This run uses the ASAP7 PDK with modified .lib files. The gates' delay, capacitance and power values were changed, so the results differ from those of the original ASAP7. The other PDK files (.lef, .gds, wire RC) are unchanged.

==> src/rtl/product_bcd_converter_pkg.sv <==
// Shared constants and FSM encoding for the product-to-BCD converter.
package product_bcd_converter_pkg;

  localparam int PROD_W = 8;           // binary product width (4x4 multiply)
  localparam int DIGITS = 3;           // hundreds, tens, ones
  localparam int ITER   = 8;           // one double-dabble iteration per product bit
  localparam int BCD_W  = 4 * DIGITS;  // packed digit width
  localparam int CNT_W  = 4;           // iteration counter, holds 0..8 without wrapping

  typedef enum logic [1:0] {
    IDLE  = 2'd0,
    ADD3  = 2'd1,
    SHIFT = 2'd2,
    DONE  = 2'd3
  } state_e;

endpackage

==> src/rtl/bcd_add3.sv <==
// Double-dabble digit correction: add 3 to a BCD digit that is 5 or more so
// the following left shift carries correctly into the next decimal digit.
module bcd_add3 (
  input  logic [3:0] digit_i,
  output logic [3:0] digit_o
);

  // Combinational add-3-if->=5 correction.
  always_comb begin
    digit_o = digit_i;
    if (digit_i >= 4'd5) begin
      digit_o = digit_i + 4'd3;
    end
  end

endmodule

==> src/rtl/product_bcd_converter.sv <==
// Sequential double-dabble converter: turns an 8-bit unsigned product into
// three BCD digits in 8 ADD3/SHIFT iterations.
//
// Handshake: st is a start strobe sampled only while busy=0 (IDLE); it is
// normally wired straight to the multiplier's done, with product_i wired to
// the multiplier's product_o. product_i is captured on the accepting edge and
// ignored afterwards. busy is high from the cycle after acceptance until the
// DONE cycle inclusive; done pulses for exactly that DONE cycle, in which
// bcd_o already holds the new result. bcd_o holds its value until the next
// DONE (or reset).
module product_bcd_converter
  import product_bcd_converter_pkg::*;
(
  input  logic              clk,
  input  logic              rst,
  input  logic [PROD_W-1:0] product_i,
  input  logic              st,
  output logic [BCD_W-1:0]  bcd_o,
  output logic              busy,
  output logic              done,
  output state_e            dbg_state_o
);

  state_e             state_q, state_d;
  logic [PROD_W-1:0]  bin_q, bin_d;
  logic [BCD_W-1:0]   scr_q, scr_d;
  logic [CNT_W-1:0]   cnt_q, cnt_d;
  logic [BCD_W-1:0]   bcd_q, bcd_d;
  logic [BCD_W-1:0]   scr_adj;

  // One add-3 corrector per decimal digit of the scratch register.
  for (genvar g = 0; g < DIGITS; g++) begin : g_add3
    bcd_add3 u_add3 (
      .digit_i (scr_q[4*g +: 4]),
      .digit_o (scr_adj[4*g +: 4])
    );
  end

  // Next-state and datapath: defaults hold every register first.
  always_comb begin
    state_d = state_q;
    bin_d   = bin_q;
    scr_d   = scr_q;
    cnt_d   = cnt_q;
    bcd_d   = bcd_q;
    case (state_q)
      IDLE: begin
        if (st) begin
          bin_d   = product_i;
          scr_d   = '0;
          cnt_d   = '0;
          state_d = ADD3;
        end
      end
      ADD3: begin
        scr_d   = scr_adj;
        state_d = SHIFT;
      end
      SHIFT: begin
        // Scratch and binary shift together as one register.
        {scr_d, bin_d} = {scr_q, bin_q} << 1;
        cnt_d = cnt_q + 4'd1;
        if (cnt_d == CNT_W'(ITER)) begin
          // Result is loaded on entry to DONE so it is valid while done is high.
          bcd_d   = scr_d;
          state_d = DONE;
        end else begin
          state_d = ADD3;
        end
      end
      DONE: begin
        state_d = IDLE;
      end
      default: begin
        state_d = IDLE;
      end
    endcase
  end

  // State and datapath registers with synchronous reset.
  always_ff @(posedge clk) begin
    if (rst) begin
      state_q <= IDLE;
      bin_q   <= '0;
      scr_q   <= '0;
      cnt_q   <= '0;
      bcd_q   <= '0;
    end else begin
      state_q <= state_d;
      bin_q   <= bin_d;
      scr_q   <= scr_d;
      cnt_q   <= cnt_d;
      bcd_q   <= bcd_d;
    end
  end

  // Status outputs decode directly from the state register.
  always_comb begin
    busy = (state_q != IDLE);
    done = (state_q == DONE);
  end

  assign bcd_o       = bcd_q;
  assign dbg_state_o = state_q;

endmodule

==> config.mk <==
export PLATFORM = asap7
export DESIGN_NAME = product_bcd_converter
export DESIGN_NICKNAME = d
export VERILOG_FILES = /design/src/rtl/product_bcd_converter_pkg.sv /design/src/rtl/bcd_add3.sv /design/src/rtl/product_bcd_converter.sv
export SDC_FILE = /design/constraint.sdc
export NUM_CORES = 1
export LEC_CHECK = 0
export BC_NLDM_LIB_FILES = /design/modified/asap7sc7p5t_AO_RVT_FF_nldm_211120.lib /design/modified/asap7sc7p5t_INVBUF_RVT_FF_nldm_220122.lib /design/modified/asap7sc7p5t_OA_RVT_FF_nldm_211120.lib /design/modified/asap7sc7p5t_SIMPLE_RVT_FF_nldm_211120.lib /design/modified/asap7sc7p5t_SEQ_RVT_FF_nldm_220123.lib
export BUFFER_PORTS_ARGS = -buffer_cell BUFx4_ASAP7_75t_R
export CAP_MARGIN = 20
export CELL_PAD_IN_SITES_DETAIL_PLACEMENT = 0
export CELL_PAD_IN_SITES_GLOBAL_PLACEMENT = 1
export CORE_ASPECT_RATIO = 1.1
export CORE_MARGIN = 1
export CORE_UTILIZATION = 41
export CORNER = BC
export CTS_BUF_LIST = BUFx4_ASAP7_75t_R BUFx8_ASAP7_75t_R BUFx16f_ASAP7_75t_R
export CTS_CLUSTER_DIAMETER = 15
export CTS_CLUSTER_SIZE = 10
export DETAILED_ROUTE_END_ITERATION = 8
export GPL_ROUTABILITY_DRIVEN = 0
export GPL_TIMING_DRIVEN = 0
export PLACE_DENSITY = 0.88
export SYNTH_ARGS = -nofsm -noshare
export SYNTH_HDL_FRONTEND = slang
export SYNTH_SLANG_ARGS = --single-unit
==> constraint.sdc <==
# times in ps, capacitances in fF
create_clock -name clk -period 139 [get_ports clk]
set_input_delay 20.85 -clock clk [delete_from_list [all_inputs] [get_ports clk]]
set_output_delay 20.85 -clock clk [all_outputs]
set_load 5 [all_outputs]
==> asap7_excerpts/config.mk <==
# Some lines of asap7/config.mk
# The design's config.mk overrides what is set with ?=.
export DONT_USE_CELLS          = *x1p*_ASAP7* *xp*_ASAP7*
export DONT_USE_CELLS          += SDF* ICG*
export PLACE_DENSITY ?= 0.60
export MIN_ROUTING_LAYER       ?= M2
export MIN_CLK_ROUTING_LAYER   ?= M4
export MAX_ROUTING_LAYER       ?= M7
==> asap7_excerpts/tech.lef <==
# Some lines of asap7/lef/asap7_tech_1x_201209.lef
LAYER M2
  TYPE ROUTING ;
  DIRECTION HORIZONTAL ;
  WIDTH 0.018 ;
  PITCH 0.045 0.036 ;
END M2
LAYER M3
  TYPE ROUTING ;
  DIRECTION VERTICAL ;
  PITCH 0.036 ;
  WIDTH 0.018 ;
END M3
LAYER M4
  TYPE ROUTING ;
  DIRECTION HORIZONTAL ;
  PITCH 0.048 ;
  WIDTH 0.024 ;
END M4
LAYER M5
  TYPE ROUTING ;
  DIRECTION VERTICAL ;
  PITCH 0.048 ;
  WIDTH 0.024 ;
END M5
LAYER M6
  TYPE ROUTING ;
  DIRECTION HORIZONTAL ;
  PITCH 0.064 ;
  WIDTH 0.032 ;
END M6
LAYER M7
  TYPE ROUTING ;
  DIRECTION VERTICAL ;
  PITCH 0.064 ;
  WIDTH 0.032 ;
  TYPE ROUTING ;
  DIRECTION VERTICAL ;
END M7
# Some lines of asap7/lef/asap7sc7p5t_28_R_1x_220121a.lef
SITE asap7sc7p5t
  CLASS CORE ;
  SIZE 0.054 BY 0.270 ;
END asap7sc7p5t
==> asap7_excerpts/setRC.tcl <==
# Some lines of asap7/setRC.tcl
# Resistance in kohm and capacitance in fF, per um of wire. Final timing uses extracted values instead.
set_layer_rc -layer M2 -resistance 4.62311E-02 -capacitance 1.84542E-01
set_layer_rc -layer M3 -resistance 3.63251E-02 -capacitance 1.53955E-01
set_layer_rc -layer M4 -resistance 2.03083E-02 -capacitance 1.89434E-01
set_layer_rc -layer M5 -resistance 1.93005E-02 -capacitance 1.71593E-01
set_layer_rc -layer M6 -resistance 1.18619E-02 -capacitance 1.76146E-01
set_layer_rc -layer M7 -resistance 1.25311E-02 -capacitance 1.47030E-01
set_wire_rc -signal -resistance 3.23151E-02 -capacitance 1.73323E-01
set_wire_rc -clock -resistance 5.13971E-02 -capacitance 1.44549E-01
==> asap7_excerpts/modified/cells.lib <==
/* modified .lib: these are not the original PDK's values */
/* Excerpt of the modified library that the flow read. It holds, for a selection of cell families,
   the type with the most instances after synthesis of the first run. Some cells of the worst setup
   path after synthesis of the first run are included. Some of that path's arcs have their delay
   table, with only the index points near the path's slews and loads. The other tables are samples,
   cut to their first index points. All files have the units and conditions of the first. Everything
   else is left out. */
/* /design/modified/asap7sc7p5t_AO_RVT_FF_nldm_211120.lib (modified) */
library (asap7sc7p5t_AO_RVT_FF_nldm_211120) {
  delay_model : table_lookup;
  capacitive_load_unit (1,ff);
  leakage_power_unit : "1pW";
  time_unit : "1ps";
  voltage_unit : "1V";
  input_threshold_pct_fall : 50;
  input_threshold_pct_rise : 50;
  nom_voltage : 0.77;
  output_threshold_pct_fall : 50;
  output_threshold_pct_rise : 50;
  slew_lower_threshold_pct_fall : 10;
  slew_lower_threshold_pct_rise : 10;
  slew_upper_threshold_pct_fall : 90;
  slew_upper_threshold_pct_rise : 90;
  lu_table_template (delay_template_7x7_x1) {
    variable_1 : input_net_transition;
    variable_2 : total_output_net_capacitance;
  }
  cell (AO21x1_ASAP7_75t_R) {
    area : 0.08748;
    leakage_power () {
      value : 74.6337;
    }
    pin (Y) {
      direction : output;
      function : "(A1 * A2) + (B)";
      timing () {
        related_pin : "A1";
        timing_sense : positive_unate;
        timing_type : combinational;
        cell_rise (delay_template_7x7_x1) {
          index_1 ("5, 10");
          index_2 ("0.72, 1.44, 2.88");
          values ( \
            "8.85996, 10.4944, 13.422", \
            "9.49082, 11.128, 14.0517" \
          );
        }
      }
    }
    pin (A1) {
      direction : input;
      capacitance : 0.626208;
    }
    pin (A2) {
      direction : input;
      capacitance : 0.640515;
    }
    pin (B) {
      direction : input;
      capacitance : 0.640808;
    }
  }
}
/* /design/modified/asap7sc7p5t_INVBUF_RVT_FF_nldm_220122.lib (modified) */
library (asap7sc7p5t_INVBUF_RVT_FF_nldm_211120) {
  lu_table_template (delay_template_7x7_x1) {
    variable_1 : input_net_transition;
    variable_2 : total_output_net_capacitance;
  }
  cell (BUFx3_ASAP7_75t_R) {
    area : 0.08748;
    leakage_power () {
      value : 136.988;
    }
    pin (Y) {
      direction : output;
      function : "A";
      timing () {
        related_pin : "A";
        timing_sense : positive_unate;
        timing_type : combinational;
        cell_rise (delay_template_7x7_x1) {
          index_1 ("5, 10, 20");
          index_2 ("1.44, 2.88");
          values ( \
            "10.6712, 12.209", \
            "12.0776, 13.5954", \
            "14.5595, 16.0954" \
          );
        }
      }
    }
    pin (A) {
      direction : input;
      capacitance : 0.804475;
    }
  }
  cell (BUFx6f_ASAP7_75t_R) {
    area : 0.1458;
    pin (Y) {
      direction : output;
      function : "A";
      timing () {
        related_pin : "A";
        timing_sense : positive_unate;
        timing_type : combinational;
        cell_fall (delay_template_7x7_x1) {
          index_1 ("5, 10, 20");
          index_2 ("5.76, 11.52");
          values ( \
            "12.2296, 14.751", \
            "13.7854, 16.3254", \
            "16.6379, 19.1314" \
          );
        }
      }
    }
    pin (A) {
      direction : input;
      capacitance : 1.54647;
    }
  }
  cell (INVx1_ASAP7_75t_R) {
    area : 0.04374;
    leakage_power () {
      value : 51.8598;
    }
    pin (Y) {
      direction : output;
      function : "!A";
      timing () {
        related_pin : "A";
        timing_sense : negative_unate;
        timing_type : combinational;
        cell_rise (delay_template_7x7_x1) {
          index_1 ("5, 10");
          index_2 ("0.72, 1.44");
          values ( \
            "4.32437, 5.96865", \
            "5.55498, 7.36882" \
          );
        }
      }
    }
    pin (A) {
      direction : input;
      capacitance : 0.854645;
    }
  }
}
/* /design/modified/asap7sc7p5t_OA_RVT_FF_nldm_211120.lib (modified) */
library (asap7sc7p5t_OA_RVT_FF_nldm_211120) {
  lu_table_template (delay_template_7x7_x1) {
    variable_1 : input_net_transition;
    variable_2 : total_output_net_capacitance;
  }
  power_lut_template (power_template_7x7_x1) {
    variable_1 : input_transition_time;
    variable_2 : total_output_net_capacitance;
  }
  cell (OA211x2_ASAP7_75t_R) {
    area : 0.11664;
    leakage_power () {
      value : 135.14;
    }
    pin (Y) {
      direction : output;
      function : "(A1 * B * C) + (A2 * B * C)";
      timing () {
        related_pin : "A2";
        timing_sense : positive_unate;
        timing_type : combinational;
        cell_rise (delay_template_7x7_x1) {
          index_1 ("5, 10, 20");
          index_2 ("1.44, 2.88, 5.76");
          values ( \
            "13.0487, 15.0532, 18.3428", \
            "13.8779, 15.8519, 19.1494", \
            "15.8323, 17.7928, 21.0671" \
          );
        }
      }
      internal_power () {
        related_pin : "C";
        when : "(!A1 * A2 * B)";
        rise_power (power_template_7x7_x1) {
          index_1 ("5, 10, 20");
          index_2 ("1.44, 2.88, 5.76");
          values ( \
            "0.345876, 0.354917, 0.368834", \
            "0.342668, 0.351404, 0.365441", \
            "0.338687, 0.346067, 0.350371" \
          );
        }
      }
    }
    pin (A1) {
      direction : input;
      capacitance : 0.438344;
    }
    pin (A2) {
      direction : input;
      capacitance : 0.462039;
    }
    pin (B) {
      direction : input;
      capacitance : 0.353984;
    }
    pin (C) {
      direction : input;
      capacitance : 0.362281;
    }
  }
}
/* /design/modified/asap7sc7p5t_SIMPLE_RVT_FF_nldm_211120.lib (modified) */
library (asap7sc7p5t_SIMPLE_RVT_FF_nldm_250407) {
  lu_table_template (delay_template_7x7) {
    variable_1 : input_net_transition;
    variable_2 : total_output_net_capacitance;
  }
  power_lut_template (power_template_7x7) {
    variable_1 : input_transition_time;
    variable_2 : total_output_net_capacitance;
  }
  cell (AND3x1_ASAP7_75t_R) {
    area : 0.08748;
    cell_leakage_power : 77.3788;
    leakage_power () {
      value : 77.3788;
    }
    pin (Y) {
      direction : output;
      function : "(A * B * C)";
      timing () {
        related_pin : "A";
        timing_sense : positive_unate;
        timing_type : combinational;
        cell_rise (delay_template_7x7) {
          index_1 ("5, 10, 20");
          index_2 ("0.72, 1.44, 2.88");
          values ( \
            "13.7896, 16.0307, 19.8577", \
            "14.8889, 17.1176, 20.9386", \
            "17.0681, 19.3085, 23.1415" \
          );
        }
      }
    }
    pin (A) {
      direction : input;
      capacitance : 0.679455;
    }
    pin (B) {
      direction : input;
      capacitance : 0.636945;
    }
    pin (C) {
      direction : input;
      capacitance : 0.671234;
    }
  }
  cell (NAND2x1_ASAP7_75t_R) {
    area : 0.08748;
    cell_leakage_power : 57.688;
    leakage_power () {
      value : 57.688;
    }
    pin (Y) {
      direction : output;
      function : "(!A) + (!B)";
      timing () {
        related_pin : "A";
        timing_sense : negative_unate;
        timing_type : combinational;
        cell_rise (delay_template_7x7) {
          index_1 ("5, 10");
          index_2 ("0.72, 1.44");
          values ( \
            "4.11012, 5.17132", \
            "4.97881, 6.04635" \
          );
        }
      }
      internal_power () {
        related_pin : "B";
        rise_power (power_template_7x7) {
          index_1 ("5, 10, 20");
          index_2 ("0.72, 1.44");
          values ( \
            "0.274532, 0.300152", \
            "0.250389, 0.272617", \
            "0.241854, 0.255152" \
          );
        }
      }
    }
    pin (A) {
      direction : input;
      capacitance : 1.06819;
    }
    pin (B) {
      direction : input;
      capacitance : 1.06974;
    }
  }
  cell (NOR2x1_ASAP7_75t_R) {
    area : 0.08748;
    cell_leakage_power : 71.5617;
    leakage_power () {
      value : 71.5617;
    }
    pin (Y) {
      direction : output;
      function : "(!A * !B)";
    }
    pin (A) {
      direction : input;
      capacitance : 1.26375;
    }
    pin (B) {
      direction : input;
      capacitance : 1.28086;
    }
  }
  cell (NOR2x2_ASAP7_75t_R) {
    area : 0.1458;
    pin (Y) {
      direction : output;
      function : "(!A * !B)";
      timing () {
        related_pin : "A";
        timing_sense : negative_unate;
        timing_type : combinational;
        cell_rise (delay_template_7x7) {
          index_1 ("5, 10, 20");
          index_2 ("2.88, 5.76, 11.52, 23.04");
          values ( \
            "7.70695, 11.0202, 17.574, 30.6178", \
            "8.82358, 12.1569, 18.7316, 31.7899", \
            "10.5337, 14.233, 20.8696, 33.9681" \
          );
        }
      }
    }
    pin (A) {
      direction : input;
      capacitance : 2.44564;
    }
    pin (B) {
      direction : input;
      capacitance : 2.58283;
    }
  }
  cell (OR3x1_ASAP7_75t_R) {
    area : 0.08748;
    cell_leakage_power : 72.8067;
    leakage_power () {
      value : 72.8067;
    }
    pin (Y) {
      direction : output;
      function : "(A) + (B) + (C)";
    }
    pin (A) {
      direction : input;
      capacitance : 0.627547;
    }
    pin (B) {
      direction : input;
      capacitance : 0.58866;
    }
    pin (C) {
      direction : input;
      capacitance : 0.620417;
    }
  }
  cell (OR4x1_ASAP7_75t_R) {
    area : 0.10206;
    pin (Y) {
      direction : output;
      function : "(A) + (B) + (C) + (D)";
      timing () {
        related_pin : "D";
        timing_sense : positive_unate;
        timing_type : combinational;
        cell_fall (delay_template_7x7) {
          index_1 ("20, 40, 80");
          index_2 ("0.72, 1.44, 2.88");
          values ( \
            "14.1671, 15.6377, 18.0356", \
            "15.3792, 16.8809, 19.3134", \
            "17.1163, 18.658, 21.1512" \
          );
        }
      }
    }
    pin (A) {
      direction : input;
      capacitance : 0.630653;
    }
    pin (B) {
      direction : input;
      capacitance : 0.589099;
    }
    pin (C) {
      direction : input;
      capacitance : 0.587841;
    }
    pin (D) {
      direction : input;
      capacitance : 0.605225;
    }
  }
  cell (XNOR2x2_ASAP7_75t_R) {
    area : 0.16038;
    cell_leakage_power : 162.083;
    leakage_power () {
      value : 162.083;
    }
    pin (Y) {
      direction : output;
      function : "(A * B) + (!A * !B)";
      timing () {
        related_pin : "A";
        timing_sense : non_unate;
        timing_type : combinational;
        cell_rise (delay_template_7x7) {
          index_1 ("5, 10");
          index_2 ("1.44, 2.88");
          values ( \
            "11.6118, 12.8815", \
            "12.2588, 13.5316" \
          );
        }
      }
    }
    pin (A) {
      direction : input;
      capacitance : 1.23375;
    }
    pin (B) {
      direction : input;
      capacitance : 1.15635;
    }
  }
}
/* /design/modified/asap7sc7p5t_SEQ_RVT_FF_nldm_220123.lib (modified) */
library (asap7sc7p5t_SEQ_RVT_FF_nldm_220123) {
  lu_table_template (delay_template_7x7) {
    variable_1 : input_net_transition;
    variable_2 : total_output_net_capacitance;
  }
  power_lut_template (passive_power_template_7x1) {
    variable_1 : input_transition_time;
  }
  cell (DFFHQNx1_ASAP7_75t_R) {
    area : 0.2916;
    leakage_power () {
      value : 146.177;
    }
    pin (QN) {
      direction : output;
      function : "IQN";
      timing () {
        related_pin : "CLK";
        timing_sense : non_unate;
        timing_type : rising_edge;
        cell_fall (delay_template_7x7) {
          index_1 ("5, 10");
          index_2 ("2.88, 5.76");
          values ( \
            "36.162, 43.8702", \
            "37.4926, 45.2" \
          );
        }
      }
    }
    pin (CLK) {
      direction : input;
      capacitance : 0.469809;
      internal_power () {
        when : "(!D * !QN)";
        fall_power (passive_power_template_7x1) {
          index_1 ("5, 10");
          values ( \
            "0.948919, 0.94126" \
          );
        }
      }
    }
    pin (D) {
      direction : input;
      capacitance : 0.559215;
    }
    ff (IQN,IQNN) {
      clocked_on : "CLK";
      next_state : "!D";
    }
  }
}
(results with the modified .lib)
Cells and area after synthesis of the first run, for the excerpt's cell types
{"cell": "DFFHQNx1", "count": 38, "total_area_um2": 11.081}
{"cell": "INVx1", "count": 28, "total_area_um2": 1.225}
{"cell": "OA211x2", "count": 26, "total_area_um2": 3.033}
{"cell": "NAND2x1", "count": 25, "total_area_um2": 2.187}
{"cell": "BUFx3", "count": 17, "total_area_um2": 1.487}
{"cell": "AO21x1", "count": 14, "total_area_um2": 1.225}
{"cell": "OR3x1", "count": 14, "total_area_um2": 1.225}
{"cell": "AND3x1", "count": 11, "total_area_um2": 0.962}
{"cell": "NOR2x1", "count": 11, "total_area_um2": 0.962}
{"cell": "XNOR2x2", "count": 3, "total_area_um2": 0.481}
{"cell": "BUFx6f", "count": 2, "total_area_um2": 0.292}
{"cell": "NOR2x2", "count": 1, "total_area_um2": 0.146}
{"cell": "OR4x1", "count": 1, "total_area_um2": 0.102}
{"cell": "types not in the excerpt (14)", "count": 53, "total_area_um2": 5.745}
{"cell": "total", "count": 244, "total_area_um2": 30.151}

Cell delays on the worst setup path before layout of the first run
Ideal clock, no wire load.
{"block": "synth_path_start", "kind": "reg2reg", "launch_clock_arrival_ps": 0.0}
{"cell": "DFFHQNx1", "arc": "CLK -> QN", "edge_in_out": "rise -> fall", "input_transition_ps": 0.0, "fanout": 5, "load_fF": 4.68, "arc_delay_ps": 39.6, "out_arrival_ps": 39.6}
{"cell": "OR4x1", "arc": "D -> Y", "edge_in_out": "fall -> fall", "input_transition_ps": 28.8, "fanout": 1, "load_fF": 1.54, "arc_delay_ps": 16.4, "out_arrival_ps": 56.0}
{"cell": "BUFx6f", "arc": "A -> Y", "edge_in_out": "fall -> fall", "input_transition_ps": 7.3, "fanout": 9, "load_fF": 7.78, "arc_delay_ps": 13.8, "out_arrival_ps": 69.8}
{"cell": "NOR2x2", "arc": "A -> Y", "edge_in_out": "fall -> rise", "input_transition_ps": 9.2, "fanout": 9, "load_fF": 8.60, "arc_delay_ps": 15.2, "out_arrival_ps": 85.1}
{"cell": "BUFx4f", "arc": "A -> Y", "edge_in_out": "rise -> rise", "input_transition_ps": 26.4, "fanout": 10, "load_fF": 4.62, "arc_delay_ps": 17.5, "out_arrival_ps": 102.6}
{"cell": "OA211x2", "arc": "A2 -> Y", "edge_in_out": "rise -> rise", "input_transition_ps": 9.8, "fanout": 1, "load_fF": 0.80, "arc_delay_ps": 13.0, "out_arrival_ps": 115.6}
{"cell": "BUFx3", "arc": "A -> Y", "edge_in_out": "rise -> rise", "input_transition_ps": 5.9, "fanout": 1, "load_fF": 0.56, "arc_delay_ps": 10.0, "out_arrival_ps": 125.6}
{"block": "synth_capture", "t_arrival_ps": 125.6, "t_required_ps": 126.1, "setup_slack_ps": 0.6}

(results with the modified .lib)
==> flow_metrics.py, run 1 <==
metrics = {
    "sta": {
        "rsz0062_at_grt": "yes",
        "post-route-min-period_ps": 145,
        "final_hold_viol_count": 0,
        "fin_crit_sh_pct": 104,
        "skew_ps": 1.88,
        "worst_slack_ps": -5.67,
        "worstMarginPinSlew_ps": 44.9,
        "clock.fmax_mhz": 6910,
        "slew_viol_final": 0,
        "max-slew-margin-rel_pct": 86.0,
        "finalSetupTns_ps": -39.1,
        "setup_viol": 11,
    },
    "floorplan": {
        "io_pins": 27,
        "die_w_um": 10.2,
        "core_area_um2": 72.2,
        "rows": 33,
        "start_util_pct": 41.8,
        "die_area_um2": 112,
        "die_y_um": 11.0,
    },
    "synthesis": {
        "synth_area_leaders": "DFFHQNx1 37%, OA211x2 10%, NAND2x1 7.3%",
        "avgSynthCellArea_um2": 0.124,
        "synth_commonest_cells": "38 x DFFHQNx1, 28 x INVx1, 26 x OA211x2",
        "yosysMostFrequentCell": "DFFHQNx1",
        "yosys_most_used_dff": "DFFHQNx1",
        "syn-num-nets": 255,
        "synth_cells": 244,
        "ys_warn_count": 1,
        "yosysSeqAreaShare_pct": 36.8,
        "yosys.area.top_type_share_pct": 36.8,
        "ys_ff_latch": 38,
        "async_flop_share_pct": 0,
        "synth_cell_types": 27,
        "synth_top_area_cell": "DFFHQNx1",
        "netlist_area_um2": 30.2,
    },
    "critical_path": {
        "critPathMaxFanout": 3,
        "r2r-start": "dbg_state_o[0]",
        "cp_common_cell": "BUFx6f",
        "max_stage_delay_ps": 42,
        "ff2ff_setup_slack_ps": -5,
        "rr_worst_depth": 7,
        "worstSetupEndpointType": "output pin",
        "reg2reg_to": "bin_q[4]",
        "critPathRequiredTime_ps": 118,
        "crit_chain": "BUFx6f, OR2x6, INVx3, BUFx6f",
        "crit_arrival_ps": 124,
        "worst_path_max_delay_cell": "DFFHQNx1",
        "cp-start-kind": "flip-flop",
        "crit_type": "reg2out",
    },
    "routing": {
        "antenna_left": 0,
        "routed_wl_um": 616,
        "drt_iter0_drc": 60,
        "drc": 0,
        "routed_via_density": 6.39,
        "m2_length_um": 216,
        "vias": 2242,
        "drt_pass1_iterations": 4,
        "wl_m4_um": 57,
        "top_layer": "M5",
        "wl_per_cell_um": 1.75,
        "wl_m3_um": 326,
    },
    "hold_path": {
        "min_from": "st",
        "whs_path_depth": 4,
        "hold_path_end": "cnt_q[2]",
        "hold_class": "in2reg",
    },
    "place": {
        "post-dp-hpwl_um": 419,
        "place_inst": 335,
        "pre_cts_slack_ps": -10.3,
        "io_buffers": 25,
    },
    "global_route": {
        "grt_overflow": 0,
        "grt_pass1_wl_um": 966,
        "first_global_vias": 2109,
        "grt_max_degree": 11,
        "grtUsageTotal_pct": 6.83,
    },
    "clock_tree": {
        "cts.path.max_buffers": 2,
        "clock_sinks": 38,
        "h-tree-depth": 2,
        "cts_root_buffer": "BUFx4",
        "clk_latency_ps": 38,
        "numCtsBuffers": 5,
        "cts_tree": "done",
        "path_clk_slew_ps": 14,
    },
    "outcome": {
        "violations": "negative setup slack",
        "status": "finished with violations",
    },
    "power_and_ir_drop": {
        "p_per_area_nw_per_um2": 28300,
        "p_leak_uw": 0.0269,
        "max-vdd-ir-drop_uv": 7830,
    },
    "run": {
        "max_cap_viol_count": 0,
    },
    "layout": {
        "antenna_cells": 0,
        "multi_input_area_um2": 14.9,
        "area_delta_synth_final_pct": 23.5,
        "utilization_pct": 51.6,
        "nFillCells": 403,
        "seq_area_um2": 11.1,
        "drive_above_1_share_pct": 44.6,
        "finalNonFillerCells": 351,
        "fin_nets": 296,
    },
}
[layout make-up]
type,count,share of cell area (%)
well taps,66,5.17
plain buffers,22,5.88
inverters,30,3.72
clock buffers,7,1.92
flip-flops and latches,38,29.8
multi-input cells,141,40.0
repair buffers,47,13.5
[logic make-up after synthesis]
family	after synthesis	synth area share (%)
and+or+nand+nor	71	21.0
xor gates and xnor gates	3	1.60
DFF	38	36.8
AOI/OAI and AO/OA	67	26.3
buffers and inverters	65	14.4
[through the flow]
step	cell area, um2	hold WS (ps)	power [uW]
final	37.2	5.85	1050
after CTS	37.1	5.40	1050
after detailed placement	34.6	32.8	793
after floorplan	30.2	26.4	761
after global placement	34.6	32.1	791
after global routing	37.2	6.31	1070
[worst max-delay path, delay by kind of cell (launching register included)]
family / cells / cell delay, ps
buffers and inverters: 3 / 32
flip-flops: 1 / 42
AND/OR/NAND/NOR: 1 / 10
[placed cells by master, fill, tap and decap left out, drive strengths merged]
master	n
OR2	2
OA222	3
OA22	3
AOI21	3
OAI22	3
XNOR2	3
AO21	14
OA21	5
AND3	11
AOI211	4
OAI21	3
OR3	14
AND4	4
NAND2	25
INV	30
OR4	1
BUF	76
OA211	26
AND2	2
AO32	3
DFFHQN	38
NOR2	12
[power by group]
group          leakage, uW  total, uW  internal, uW  switching [uW]
Clock             0.000559        243           117             126
Combinational       0.0203        221           125            96.4
Sequential         0.00607        589           568            20.8
Total               0.0269       1050           809             243
[registers in the layout, indices dropped and copies added (netlist names)]
register and cells:
cnt_q 4, dbg_state_o 2, bin_q 8, scr_q 12, bcd_o 12
[worst max-delay path by stage]
stage,startpoint,cells past startpoint,to,slack (ps)
after floorplan,dbg_state_o[1],6,bcd_o[0],0.6
after global placement,dbg_state_o[1],5,bin_q[3],-10
after detailed placement,dbg_state_o[1],5,bin_q[2],-10
after CTS,dbg_state_o[1],4,done,-6
after global routing,dbg_state_o[0],4,done,-8
final,dbg_state_o[0],4,done,-6
[repair_timing]
| item | in CTS | in global routing |
|---|---|---|
| pin swaps | 4 | 7 |
| endpoints found under the setup margin | 25 | 21 |
| resized for setup | 22 | 6 |
| setup buffers | 15 | 5 |
| gates cloned | 0 | 1 |
| hold buffers | 1 | 0 |
| endpoints found under the hold margin | 1 | 0 |
[routing by layer]
metal	vias to the layer above	track usage (%)
M1	900	-
M2	1197	14.4
M3	123	14.6
M4	22	2.20
M5	0	1.76
M6	0	0
M7	-	0
(Power assumes the default switching activity.)
==> run 2: changes to the inputs <==
CORE_UTILIZATION = 42   (was 41)
SYNTH_HIERARCHICAL = 1   (was unset)
SYNTH_MINIMUM_KEEP_SIZE = 0   (was unset)
(results with the modified .lib)
==> run 2 against run 1 <==
  * The flow still finishes with violations (negative setup slack)
  * Sequential power up 1%
  * Combinational power up 43%
  * Global-route usage down 0.57 points
  * First-iteration DRC count down 43%
  * Sequential share of layout area down 3.0 points
  * Clock skew down 0.23 ps
  * Total power up 6.6%
  * Cell count up 11%
  * Synthesized area up 12%
==> flow_metrics.py, run 2 <==
metrics = {
    "hold_path": {
        "hold_path_end": "bin_q[4]",
        "min_from": "product_i[4]",
        "whs_path_depth": 4,
        "hold_class": "in2reg",
    },
    "synthesis": {
        "yosys_most_used_dff": "DFFHQNx1",
        "synth_top_area_cell": "DFFHQNx1",
        "yosys.area.top_type_share_pct": 32.8,
        "synth_area_leaders": "DFFHQNx1 33%, OA211x2 10%, OA21x2 6.9%",
        "ys_ff_latch": 38,
        "yosysSeqAreaShare_pct": 32.8,
        "async_flop_share_pct": 0,
        "synth_cells": 269,
        "synth_commonest_cells": "38 x DFFHQNx1, 35 x INVx1, 30 x OA211x2",
        "avgSynthCellArea_um2": 0.126,
        "synth_cell_types": 29,
        "netlist_area_um2": 33.8,
        "yosysMostFrequentCell": "DFFHQNx1",
        "syn-num-nets": 280,
        "ys_warn_count": 35,
    },
    "sta": {
        "slew_viol_final": 0,
        "clock.fmax_mhz": 6880,
        "fin_crit_sh_pct": 105,
        "worstMarginPinSlew_ps": 45.3,
        "final_hold_viol_count": 0,
        "skew_ps": 1.64,
        "post-route-min-period_ps": 145,
        "worst_slack_ps": -6.37,
        "setup_viol": 12,
        "fin_hold_ws_ps": 6.44,
        "max-slew-margin-rel_pct": 85.8,
        "rsz0062_at_grt": "yes",
    },
    "routing": {
        "m2_length_um": 251,
        "wl_m4_um": 44,
        "drt_iter0_drc": 34,
        "routed_wl_um": 602,
        "routed_via_density": 6.06,
        "drt_pass1_iterations": 4,
        "antenna_left": 0,
        "wl_per_cell_um": 1.55,
        "wl_m3_um": 295,
        "vias": 2350,
        "drc": 0,
    },
    "clock_tree": {
        "h-tree-depth": 2,
        "clk_latency_ps": 38,
        "numCtsBuffers": 5,
        "cts_root_buffer": "BUFx4",
        "cts_tree": "done",
        "cts.path.max_buffers": 2,
        "path_clk_slew_ps": 14,
        "clock_sinks": 38,
    },
    "place": {
        "place_inst": 363,
        "post_dp_cell_area_um2": 38.4,
        "io_buffers": 26,
        "post-dp-hpwl_um": 434,
        "pre_cts_slack_ps": -4.14,
    },
    "critical_path": {
        "ff2ff_setup_slack_ps": -6,
        "crit_type": "reg2reg",
        "critPathRequiredTime_ps": 171,
        "crit_arrival_ps": 177,
        "reg2reg_to": "scr_q[6]",
        "critPathMaxFanout": 10,
        "cp-start-kind": "flip-flop",
        "rr_worst_depth": 7,
        "worstSetupEndpointType": "flip-flop",
        "r2r-start": "dbg_state_o[0]",
    },
    "layout": {
        "final_common_cell": "DFFHQNx1",
        "drive_above_1_share_pct": 51.9,
        "area_delta_synth_final_pct": 22.5,
        "antenna_cells": 0,
        "nFillCells": 409,
        "finalNonFillerCells": 388,
        "stdcell_area_um2": 41.4,
        "layout.cells.most_common_list": "37 x DFFHQNx1, 35 x INVx1, 30 x OA211x2, 27 x BUFx4",
        "fin_nets": 332,
    },
    "power_and_ir_drop": {
        "p_per_area_nw_per_um2": 27100,
        "p_leak_uw": 0.0309,
        "finalPower_uw": 1120,
        "max-vdd-ir-drop_uv": 6580,
    },
    "global_route": {
        "grt_overflow": 0,
        "first_global_vias": 2253,
        "grt_pass1_wl_um": 1010,
        "grtUsageTotal_pct": 6.26,
        "grt_max_degree": 11,
    },
    "floorplan": {
        "rows": 34,
        "die_y_um": 11.4,
        "io_pins": 27,
        "die_area_um2": 120,
        "die_w_um": 10.6,
        "start_util_pct": 43.4,
        "core_area_um2": 77.8,
    },
    "outcome": {
        "violations": "negative setup slack",
        "status": "finished with violations",
    },
    "run": {
        "max_cap_viol_count": 0,
    },
}
[run 2: how the worst max path moves through the flow]
stage	start	to	slack [ps]	cells past startpoint
floorplan	dbg_state_o[0]	bcd_o[4]	3	7
global placement	dbg_state_o[0]	bcd_o[5]	-4	7
detailed placement	dbg_state_o[0]	bcd_o[2]	-4	7
CTS	dbg_state_o[0]	busy	-6	4
global route	dbg_state_o[0]	busy	-10	4
finish	dbg_state_o[0]	scr_q[6]	-6	7
[run 2: layer usage]
layer | vias up | GRT usage (%) | share of wire (%)
M1 | 992 | - | -
M2 | 1269 | 14.2 | 42
M3 | 76 | 12.4 | 49
M4 | 13 | 2.42 | 7.3
M5 | 0 | 1.46 | 1.8
M6 | 0 | 0 | 0
M7 | - | 0 | 0
[run 2: final cells by class]
type / instances / area, um2 / area share [%]
Tap cell: 68 / 1.98 / 4.79
Clock inverter: 1 / 0.0437 / 0.106
Multi-Input combinational cell: 153 / 16.8 / 40.7
Timing Repair Buffer: 46 / 4.87 / 11.8
Inverter: 40 / 1.90 / 4.58
Buffer: 37 / 4.17 / 10.1
Sequential cell: 38 / 11.1 / 26.8
Clock buffer: 5 / 0.510 / 1.23
[run 2: cell families after synthesis]
family	count (synthesis)	synth area share (%)
buffers and inverters	78	17.5
AOI/OAI and AO/OA	94	32.9
DFF	38	32.8
and+or+nand+nor	55	15.0
xor gates and xnor gates	4	1.90
[run 2: worst max-delay path, cell delays in order, from the launching register on]
cell and delay, ps:
DFFHQNx2 43, BUFx6f 16, BUFx3 18, NAND2x1 9
BUFx4f 17, OA21x2 11, OA211x2 13, BUFx6f 10
[run 2: power by group]
part           switching (uW)  internal, uW  total, uW
Combinational             137           180        317
Sequential               18.7           576        595
Clock                     124          86.2        210
Total                     279           842       1120
[run 2: repair_timing]
item,4_1_cts,5_1_grt
cloned,0,1
gates resized for setup,27,6
setup buffers,8,5
hold endpoints to repair,6,0
endpoints found under the setup margin,13,23
hold buffers,6,0
pin swaps,1,3
[run 2: metrics by stage]
stage	utilization, %	setup TNS (ps)
after floorplan	-	0
after global placement	49.4	-48.2
after detailed placement	49.4	-53.0
after CTS	52.3	-56.1
after global routing	53.2	-108
final	53.2	-59.7
